$ cat src/rtl/spi_bus_arbiter.sv
`default_nettype none
// ============================================================================
// Module      : spi_bus_arbiter
// Description : Round-robin arbiter sharing one SPI byte engine between
//               NUM_REQ requesters, one byte frame per grant.
// Revision    : 1.0 - initial release
// ============================================================================
module spi_bus_arbiter #(
    parameter int NUM_REQ    = 4,
    parameter int DATA_W     = 8,
    parameter int GAP_CYCLES = 4,
    parameter int TIMEOUT    = 1023
) (
    input  logic                      clk,
    input  logic                      reset,
    input  logic [NUM_REQ-1:0]        req,
    input  logic [NUM_REQ*DATA_W-1:0] req_data,
    input  logic [NUM_REQ*2-1:0]      req_mode,
    output logic [NUM_REQ-1:0]        grant,
    output logic [NUM_REQ-1:0]        ack,
    output logic [NUM_REQ-1:0]        err,
    output logic                      busy,
    output logic [1:0]                state,
    output logic [DATA_W-1:0]         eng_data_wr,
    output logic                      eng_polarity,
    output logic                      eng_phase,
    output logic                      eng_start,
    input  logic                      eng_busy,
    input  logic                      eng_done
);

    localparam int c_IDX_W  = (NUM_REQ > 1) ? $clog2(NUM_REQ) : 1;
    localparam int c_TCNT_W = $clog2(TIMEOUT);
    localparam int c_GCNT_W = 8;

    localparam logic [c_TCNT_W-1:0] c_TCNT_LAST = c_TCNT_W'(TIMEOUT - 1);
    localparam logic [c_GCNT_W-1:0] c_GCNT_LAST = c_GCNT_W'(GAP_CYCLES - 1);

    localparam logic [1:0] c_IDLE = 2'd0;
    localparam logic [1:0] c_LOAD = 2'd1;
    localparam logic [1:0] c_RUN  = 2'd2;
    localparam logic [1:0] c_GAP  = 2'd3;

    logic [1:0]          r_state;
    logic [NUM_REQ-1:0]  r_grant;
    logic [NUM_REQ-1:0]  r_ack;
    logic [NUM_REQ-1:0]  r_err;
    logic                r_busy;
    logic [DATA_W-1:0]   r_eng_data;
    logic                r_eng_pol;
    logic                r_eng_pha;
    logic                r_eng_start;
    logic [c_TCNT_W-1:0] r_tcnt;
    logic [c_GCNT_W-1:0] r_gcnt;
    logic [c_IDX_W-1:0]  r_rr;
    logic [c_IDX_W-1:0]  r_owner;

    logic                w_found;
    logic [c_IDX_W-1:0]  w_winner;
    logic [c_IDX_W-1:0]  w_idx;

    // Scan offsets from farthest to nearest so the nearest requester after
    // the last owner is the final (winning) assignment.
    always_comb begin
        w_found  = 1'b0;
        w_winner = r_rr;
        w_idx    = r_rr;
        for (int off = NUM_REQ; off >= 1; off--) begin
            w_idx = c_IDX_W'((int'(r_rr) + off) % NUM_REQ);
            if (req[w_idx]) begin
                w_found  = 1'b1;
                w_winner = w_idx;
            end
        end
    end

    always_ff @(posedge clk or posedge reset) begin
        if (reset) begin
            r_state     <= c_IDLE;
            r_grant     <= '0;
            r_ack       <= '0;
            r_err       <= '0;
            r_busy      <= 1'b0;
            r_eng_data  <= '0;
            r_eng_pol   <= 1'b0;
            r_eng_pha   <= 1'b0;
            r_eng_start <= 1'b0;
            r_tcnt      <= '0;
            r_gcnt      <= '0;
            r_rr        <= c_IDX_W'(NUM_REQ - 1);
            r_owner     <= '0;
        end else begin
            case (r_state)
                c_IDLE: begin
                    if (w_found && !eng_busy) begin
                        r_grant                  <= NUM_REQ'(1) << w_winner;
                        r_owner                  <= w_winner;
                        r_eng_data               <= req_data[int'(w_winner)*DATA_W +: DATA_W];
                        {r_eng_pol, r_eng_pha}   <= req_mode[2*int'(w_winner) +: 2];
                        r_busy                   <= 1'b1;
                        r_state                  <= c_LOAD;
                    end
                end
                c_LOAD: begin
                    r_eng_start <= 1'b1;
                    r_tcnt      <= '0;
                    r_state     <= c_RUN;
                end
                c_RUN: begin
                    r_eng_start <= 1'b0;
                    if (eng_done) begin
                        r_ack   <= r_grant;
                        r_err   <= '0;
                        r_rr    <= r_owner;
                        r_gcnt  <= '0;
                        r_state <= c_GAP;
                    end else if (r_tcnt == c_TCNT_LAST) begin
                        r_ack   <= r_grant;
                        r_err   <= r_grant;
                        r_rr    <= r_owner;
                        r_gcnt  <= '0;
                        r_state <= c_GAP;
                    end else begin
                        r_tcnt <= r_tcnt + c_TCNT_W'(1);
                    end
                end
                c_GAP: begin
                    r_ack   <= '0;
                    r_err   <= '0;
                    r_grant <= '0;
                    r_gcnt  <= r_gcnt + c_GCNT_W'(1);
                    if (r_gcnt == c_GCNT_LAST) begin
                        r_busy  <= 1'b0;
                        r_state <= c_IDLE;
                    end
                end
                default: begin
                    r_state <= c_IDLE;
                end
            endcase
        end
    end

    assign grant        = r_grant;
    assign ack          = r_ack;
    assign err          = r_err;
    assign busy         = r_busy;
    assign state        = r_state;
    assign eng_data_wr  = r_eng_data;
    assign eng_polarity = r_eng_pol;
    assign eng_phase    = r_eng_pha;
    assign eng_start    = r_eng_start;

endmodule
`default_nettype wire

$ cat config.mk
export PLATFORM = asap7
export DESIGN_NAME = spi_bus_arbiter
export DESIGN_NICKNAME = d
export VERILOG_FILES = /design/src/rtl/spi_bus_arbiter.sv
export SDC_FILE = /design/constraint.sdc
export NUM_CORES = 1
export LEC_CHECK = 0
export BUFFER_PORTS_ARGS = -buffer_cell BUFx2_ASAP7_75t_R
export CAP_MARGIN = 10
export CORE_AREA = 1 1 12.4 12.6
export CORNER = TC
export DETAILED_ROUTE_END_ITERATION = 10
export DIE_AREA = 0 0 13.4 13.6
export PLACE_DENSITY = 0.53
export RECOVER_POWER = 50
export REMOVE_ABC_BUFFERS = 1
export SLEW_MARGIN = 20
export SYNTH_ARGS = -nofsm -noshare
export SYNTH_HDL_FRONTEND = slang
export SYNTH_SLANG_ARGS = --single-unit
$ cat constraint.sdc
# times in ps, capacitances in fF
create_clock -name clk -period 430 [get_ports clk]
set_input_delay 64.5 -clock clk [delete_from_list [all_inputs] [get_ports clk]]
set_output_delay 64.5 -clock clk [all_outputs]
set_load 0.5 [all_outputs]
==> out/metrics.yaml, run 1 <==
status: "finished, final reports clean"
max-cap-violations: 0
first_pass_iters: 3
drc: 0
core_area_um2: 128.6
htreeDepth: 2
dp.cells: 462
drive_gt1_share_pct: 38.34
hold_buffers: 0
max-vdd-ir-drop_mv: 2.788
slew_violations: 0
clk_latency_ps: 58
pre_cts_slack_ps: 67.44
wl_per_cell_um: 1.628
yosysUniqueCellTypes: 26
p_leak_nw: 33.00
finClkSkew_ps: 3.477
vias: 2775
hpwlAfterDp_um: 589.4
io_pins: 74
initial_core_util_pct: 29.75
drt_iter0_markers: 50
ys_seq_area_share_pct: 47.56
stdcell_count: 470
synthAdderAreaFrac_pct: 0.3430
rsz0062_at_grt: "false"
p_total_mw: 0.4942
critPathArrivalTime_ps: 410
crit_required_ps: 472
worst_slack_ps: 62.04
hold_slack_ps: 25.59
synth_comb_area_leader: "compound AO/OA/AOI/OAI gates"
die-area_um2: 182.2
tightestPinTransition_ps: 157.4
gp_congestion: 0.5401
yosys_register_bits: 48
die_h_um: 13.60
fin_nets: 433
end_kind: "flip-flop"
die_x_um: 13.40
yosys_warnings: 1
num_rows: 42
max_freq_ghz: 2.718
clockBufferDepth: 2
crit_top_cell: "OR3x1"
crit_start: "r_tcnt[2]"
numCtsBuffers: 5
area_delta_synth_final_pct: 25.42
avgSynthCellArea_um2: 0.1417
fin_util_pct: 37.31
hold_violations: 0
grt_start_max_net_pins: 32
syn_inst: 270
layout_common_cells: "BUFx2 (75), DFFASRHQNx1 (48), TIEHIx1 (48)"
cp_max_fo: 10
synth_compound_area_share_pct: 25.23
synth_area_um2: 38.26
antenna_cells_inserted: 0
yosys.area_share.simple_pct: 17.87
grt_pass1_wl_mm: 1.239
critPathMaxStageDelay_ps: 83
clkTransAtPathRegs_ps: 27
totalNegativeSetupSlack_ps: 0
grt_usage_pct: 5.300
cts_setup_buffers: 0
cts_tree: "built"
timing.rr.start: "r_tcnt[2]"
hold_path.class: "primary input to flip-flop"
ant_nets: 0
crit_path_cell_trace: "OR3x1 -> OR4x1 -> OA21x2 -> OR3x1 -> OA211x2 -> INVx2"
placed_area_um2: 47.18
grt.overflow.total: 0
crit_path_top_delay_cell: "DFFASRHQNx1"
grt_pass1_vias: 2659
clockRootBuffer: "BUFx4"
hp-start: "req_data[15]"
finalCriticalPeriod_ps: 368.0
final_area_um2: 47.98
power.density_mw_per_mm2: 10300
finalCritPeriodShare_pct: 85.57
cts.sinks: 48
critPathLaunchType: "flip-flop"
synthXorXnorAreaFrac_pct: 1.258
finalSetupViolCount: 0
postCtsResizedCells: 0
mostFrequentLayoutCell: "BUFx2"
vias_per_cell: 5.904
port_buffers: 73
crit_type: "flip-flop to flip-flop"
wirelength_um: 765
slew_headroom_pct: 50.81
layer usage:
layer  vias up  wire (um)  track usage [%]
M1        1099          -                -
M2        1504        325            12.01
M3         142        326            9.233
M4          30         82            3.164
M5           0         30            1.842
M6           0          0                0
M7           -          0                0
logic make-up after synthesis:
group / after synthesis
XOR/XNOR: 3
buffers and inverters: 55
other: 1
AO/OA/AOI/OAI: 86
adder cells (fa/ha/maj): 1
AND/OR/NAND/NOR: 76
flip-flops: 48
critical path: cells and delay by family, from the launching register on:
family	cells	cell delay, ps
and+or+nand+nor	3	165
AOI/OAI and AO/OA	2	95
DFF	1	83
buffers and inverters	1	8
registers in the layout (all words and copies together) (netlist names):
| signal | flops |
|---|---|
| r_tcnt | 10 |
| eng_data_wr | 8 |
| r_gcnt | 8 |
| ack | 4 |
| err | 4 |
| grant | 4 |
| r_owner | 2 |
| r_rr | 2 |
| state | 2 |
| busy | 1 |
| eng_phase | 1 |
| eng_polarity | 1 |
| eng_start | 1 |
report_power, final:
part | internal, mW | total [mW] | switching, mW
clock | 0.0323 | 0.0739 | 0.0416
sequential | 0.147 | 0.180 | 0.0328
combinational | 0.118 | 0.240 | 0.122
cell type report:
class                      instances  area (um^2)
timing repair buffer              75        5.482
sequential                        48        18.20
clock buffer                       7       0.7582
fill                             634        80.61
inverter                          41        1.808
clock inverter                     1      0.08748
tie                               48        2.100
multi-input combinational        166        17.10
tap                               84        2.449
cell usage after synthesis (all sizes together):
cell type   n  share of area [%]
DFFASRHQN  48                 48
INV        41                4.8
AND2       31                7.1
AO21       21                4.8
OA21       18                4.8
BUF        14                2.9
OAI21      12                3.7
NAND2      11                2.5
AND3        9                2.1
AO221       9                3.4
OR3         9                2.1
OAI22       8                3.0
AO32        7                2.1
AOI21       6                1.8
OR2         6                1.6
OA211       5                1.5
OR4         5                1.3
NOR2        3               0.69
AND4        2               0.53
XOR2        2               0.84
MAJ         1               0.34
TIEHI       1               0.11
XNOR2       1               0.42
path summary, 6_finish.rpt:
check                                  to  slack, ps  cells past startpoint
hold / removal             eng_data_wr[7]         26                      3
max in group asynchronous       r_gcnt[3]        261                      3
min in group asynchronous          err[0]         37                      2
setup reg to reg                 state[0]         62                      6
hold reg to reg                    err[3]         56                      1
setup / recovery                 state[0]         62                      6
Power figures use the tool's default switching activity.
==> run 2, diff against run 1 <==
BUFFER_PORTS_ARGS = -buffer_cell BUFx4_ASAP7_75t_R   (was -buffer_cell BUFx2_ASAP7_75t_R)
==> run 2 against run 1 <==
Compared with the run above: worst setup slack gained 5.8 ps; sequential cell count is the same; global-route usage grew 0.21 points; sequential share of layout area shrank 1.6 points; non-clock buffer count is the same; die area is the same; hold slack gained 7.2 ps; design area grew 4.5%; cell count is the same; fmax grew 1.6%; utilization grew 1.7 points; critical endpoint unchanged; largest cell class unchanged; highest routed layer unchanged.
==> out/metrics.yaml, run 2 (synthesis gave the netlist of run 1 again) <==
status: "finished, final reports clean"
worst_slack_ps: 67.86
antenna_cells_inserted: 0
initial_core_util_pct: 29.75
dp.cells: 462
hold_path.class: "primary input to flip-flop"
fin_util_pct: 38.98
die-area_um2: 182.2
p_total_mw: 0.5077
critPathLaunchType: "flip-flop"
critPathArrivalTime_ps: 406
crit_path_top_delay_cell: "DFFASRHQNx1"
finClkSkew_ps: 3.976
max-vdd-ir-drop_mv: 1.862
crit_type: "flip-flop to flip-flop"
grt.overflow.total: 0
totalNegativeSetupSlack_ps: 0
finalCriticalPeriod_ps: 362.1
ant_nets: 0
wirelength_um: 776
final_area_um2: 50.13
hpwlAfterDp_um: 606.5
fin_nets: 433
wl_m3_um: 334
grt_pass1_vias: 2755
area_delta_synth_final_pct: 31.02
cts_setup_buffers: 0
num_rows: 42
port_buffers: 73
first_pass_iters: 2
rsz0062_at_grt: "false"
mostFrequentLayoutCell: "BUFx4"
top_register: "r_tcnt"
max-cap-violations: 0
drc: 0
layout_common_cells: "BUFx4 (78), DFFASRHQNx1 (48), TIEHIx1 (48)"
numCtsBuffers: 5
hold_buffers: 0
clkTransAtPathRegs_ps: 26
end_kind: "flip-flop"
largest_reg_flops: 10
grt_start_max_net_pins: 32
multiInputGateArea_um2: 17.10
cp_max_fo: 10
finalSetupViolCount: 0
vias: 2737
drt_iter0_markers: 52
cts_tree: "built"
cts.sinks: 48
htreeDepth: 2
wl_m2_um: 322
critPathMaxStageDelay_ps: 83
placed_area_um2: 49.31
crit_top_cell: "OR3x1"
slew_headroom_pct: 51.10
max_freq_ghz: 2.761
slew_violations: 0
vias_per_cell: 5.823
seq_area_um2: 18.20
drive_gt1_share_pct: 38.34
routed-wl-m4_um: 91
crit_path_cell_trace: "OR3x1 -> OR4x1 -> OA21x2 -> OR3x1 -> OA211x2 -> INVx2"
stdcell_count: 470
pre_cts_slack_ps: 69.65
p_leak_nw: 37.59
gp_congestion: 0.5305
crit_required_ps: 474
grt_usage_pct: 5.505
clockBufferDepth: 2
die_h_um: 13.60
nFillCells: 692
power.density_mw_per_mm2: 10130
io_pins: 74
hold_violations: 0
finalCritPeriodShare_pct: 84.22
hold_slack_ps: 32.79
tightestPinTransition_ps: 156.5
clockRootBuffer: "BUFx4"
clk_latency_ps: 58
postCtsResizedCells: 0
wl_per_cell_um: 1.651
core_area_um2: 128.6
die_x_um: 13.40
grt_pass1_wl_mm: 1.299
## run 2: where the power goes
part	internal (mW)	total (mW)	switching, mW
clock network	0.0341	0.0746	0.0405
registers	0.147	0.180	0.0332
logic	0.131	0.253	0.122
## run 2: worst paths after layout
check	startpoint	end	slack (ps)	depth (start not counted)
max in group asynchronous	reset	r_gcnt[0]	256	3
min in group asynchronous	reset	ack[3]	46	2
setup reg to reg	r_tcnt[2]	state[0]	68	6
hold reg to reg	ack[2]	ack[2]	57	1
hold / removal	req_data[15]	eng_data_wr[7]	33	3
setup / recovery	r_tcnt[2]	state[0]	68	6
## run 2: critical path, delay by kind of cell, from the launching register on
family | cells | cell delay [ps]
AOI/OAI and AO/OA | 2 | 94
buffers and inverters | 1 | 8
DFF | 1 | 83
and+or+nand+nor | 3 | 163
## run 2: metal layers
layer,vias to the layer above,part of all wire (%),track usage [%]
M4,34,12,3.340
M5,0,3.5,1.632
M6,0,0,0
M2,1459,41,12.60
M3,145,43,9.645
M7,-,0,0
M1,1099,-,-
## run 2: layout make-up
class | instances | share of cell area [%]
clock buffer | 7 | 1.571
clock inverter | 1 | 0.1454
inverter | 41 | 3.607
multi-input combinational | 166 | 34.12
sequential | 48 | 36.30
tap | 84 | 4.887
tie | 48 | 4.188
timing repair buffer | 75 | 15.18
==> run 3, diff against run 2 <==
ABC_AREA = 1   (was not set)
CORE_AREA = 1 1 13.7 13.9   (was 1 1 12.4 12.6)
DIE_AREA = 0 0 14.7 14.9   (was 0 0 13.4 13.6)
clock period = 306 ps   (was 430 ps; I/O delays follow)
==> run 3 against run 2 <==
Compared with the run above: sequential cell count stayed put; via count grew 29%; the flow now finishes with violations (negative setup slack); die area increased by 20%; sequential power increased by 46%; combinational power rose to 3.1 times the previous value.
==> out/metrics.yaml, run 3 <==
yosys_register_bits: 48
endpoint: "eng_data_wr[4]"
p_total_mw: 1.157
grt.overflow.total: 0
area_delta_synth_final_pct: 34.46
crit_required_ps: 348
multiInputGateArea_um2: 24.14
finalCriticalPeriod_ps: 311.9
timing.rr.start: "r_rr[0]"
nFillCells: 866
worst_slack_ps: -5.881
antenna_cells_inserted: 0
status: "finished with violations"
clk_latency_ps: 60
wirelength_um: 997
busiest_layer: "M2"
syn_inst: 366
die-area_um2: 219.0
drt_iter0_markers: 43
drive_gt1_share_pct: 29.20
cts.sinks: 48
grt_pass1_wl_mm: 1.675
tightestPinTransition_ps: 192.2
num_rows: 47
htreeDepth: 2
reg2reg_slack_ps: -6
synthFlopType: "DFFASRHQNx1"
port_buffers: 73
synth_area_um2: 46.92
synthArstFlopShare_pct: 100.0
stdcell_count: 618
p_leak_nw: 47.43
use_m3_pct: 11.23
numCtsBuffers: 5
max-cap-violations: 0
fin_util_pct: 39.34
wl_per_cell_um: 1.613
r2r_cells: 11
core_area_um2: 160.4
crit_type: "flip-flop to flip-flop"
rsz0062_at_grt: "true"
rr_endpoint: "eng_data_wr[4]"
ys_seq_area_share_pct: 38.78
slew_headroom_pct: 39.95
vias_per_cell: 5.735
seq_area_um2: 18.20
clkTransAtPathRegs_ps: 30
hold_path.class: "primary input to flip-flop"
fin_nets: 571
cts_tree: "built"
hold_violations: 0
placed_area_um2: 61.60
largest_reg_flops: 10
finalSetupViolCount: 7
critPathLaunchType: "flip-flop"
final_area_um2: 63.09
violations: "negative setup slack"
clockBufferDepth: 2
layout_common_cells: "INVx1 (79), BUFx4 (78), DFFASRHQNx1 (48), TIEHIx1 (48), NOR2x1 (44)"
cp_max_fo: 8
pre_cts_slack_ps: -8.570
gp_congestion: 0.5181
yosysTopAreaCellShare_pct: 38.78
grt_pass1_vias: 3497
end_kind: "flip-flop"
die_h_um: 14.90
drc: 0
finClkSkew_ps: 4.347
synthTopCellsByArea: "DFFASRHQNx1 (39%), NOR2x1 (8.6%), AOI21x1 (8.0%)"
grt_start_max_net_pins: 22
avgSynthCellArea_um2: 0.1282
max_freq_ghz: 3.206
clockRootBuffer: "BUFx4"
grt_usage_pct: 5.898
crit_start: "r_rr[0]"
yosysUniqueCellTypes: 30
dp.cells: 606
max-vdd-ir-drop_mv: 5.934
grt.m4_usage_pct: 3.344
yosysMostFrequentCell: "INVx1"
die_x_um: 14.70
yosysTopAreaCell: "DFFASRHQNx1"
power.density_mw_per_mm2: 18340
finalCritPeriodShare_pct: 101.9
initial_core_util_pct: 29.26
io_pins: 74
ant_nets: 0
slew_violations: 0
critPathArrivalTime_ps: 354
m2_usage_pct: 13.08
mostFrequentLayoutCell: "INVx1"
top_register: "r_tcnt"
first_pass_iters: 4
yosys-top-cells-count: "INVx1 (80), DFFASRHQNx1 (48), NOR2x1 (46)"
hpwlAfterDp_um: 822.1
yosys_warnings: 1
vias: 3544
-- run 3: worst max-delay path, stage by stage (launching register included) --
cell	delay, ps
DFFASRHQNx1	70
BUFx6f	31
XOR2x1	30
BUFx3	23
NOR2x1	17
NOR2x1	15
AOI21x1	17
NAND2x1	18
AOI21x1	17
BUFx6f	25
AOI21x1	15
NAND3x1	13
-- run 3: what timing repair did --
item,4_1_cts,5_1_grt
gates resized for setup,5,1
endpoints found under the setup margin,10,13
pin swaps,17,2
hold buffers,0,0
endpoints found under the hold margin,0,0
setup buffers,4,0
-- run 3: final cells by class --
| cell class | instances | area share, % |
|---|---|---|
| clock inverter | 2 | 0.2542 |
| timing repair buffer | 112 | 17.82 |
| tap | 94 | 4.345 |
| inverter | 84 | 6.009 |
| clock buffer | 6 | 1.132 |
| tie | 48 | 3.328 |
| sequential | 48 | 28.84 |
| multi-input combinational | 224 | 38.27 |
-- run 3: routing by layer --
layer	share of wire, %	routed length [um]
M2	39	390
M3	47	471
M4	11	112
M5	2.3	23
M6	0	0
M7	0	0
-- run 3: cell families after synthesis --
kind of cell / after synthesis / share of synthesized area, %
buffers and inverters: 93 / 10.29
AO/OA/AOI/OAI: 96 / 22.62
adder cells (fa/ha/maj): 1 / 0.2797
flip-flops: 48 / 38.78
XOR/XNOR: 11 / 3.822
other: 1 / 0.09323
AND/OR/NAND/NOR: 116 / 24.11
-- run 3: power by group --
group	switching, mW	internal [mW]
Combinational	0.433	0.350
Clock	0.0645	0.0464
Sequential	0.0385	0.225
-- run 3: stage by stage --
step | hold WS, ps | TNS [ps]
floorplan | 53.51 | -1631
global placement | 57.00 | -35.47
detailed placement | 57.06 | -66.76
CTS | 7.240 | -28.25
global route | 5.393 | -134.1
finish | 8.912 | -32.20
-- run 3: how the worst min path moves through the flow --
stage | startpoint | endpoint | slack [ps] | cells after the start
2_1_floorplan | req_data[15] | eng_data_wr[7] | 54 | 2
3_3_place_gp | err[3] | err[3] | 57 | 1
3_5_place_dp | err[3] | err[3] | 57 | 1
4_1_cts | req_data[16] | eng_data_wr[0] | 7 | 3
5_1_grt | req_data[16] | eng_data_wr[0] | 5 | 3
6_report | req_data[16] | eng_data_wr[0] | 9 | 3
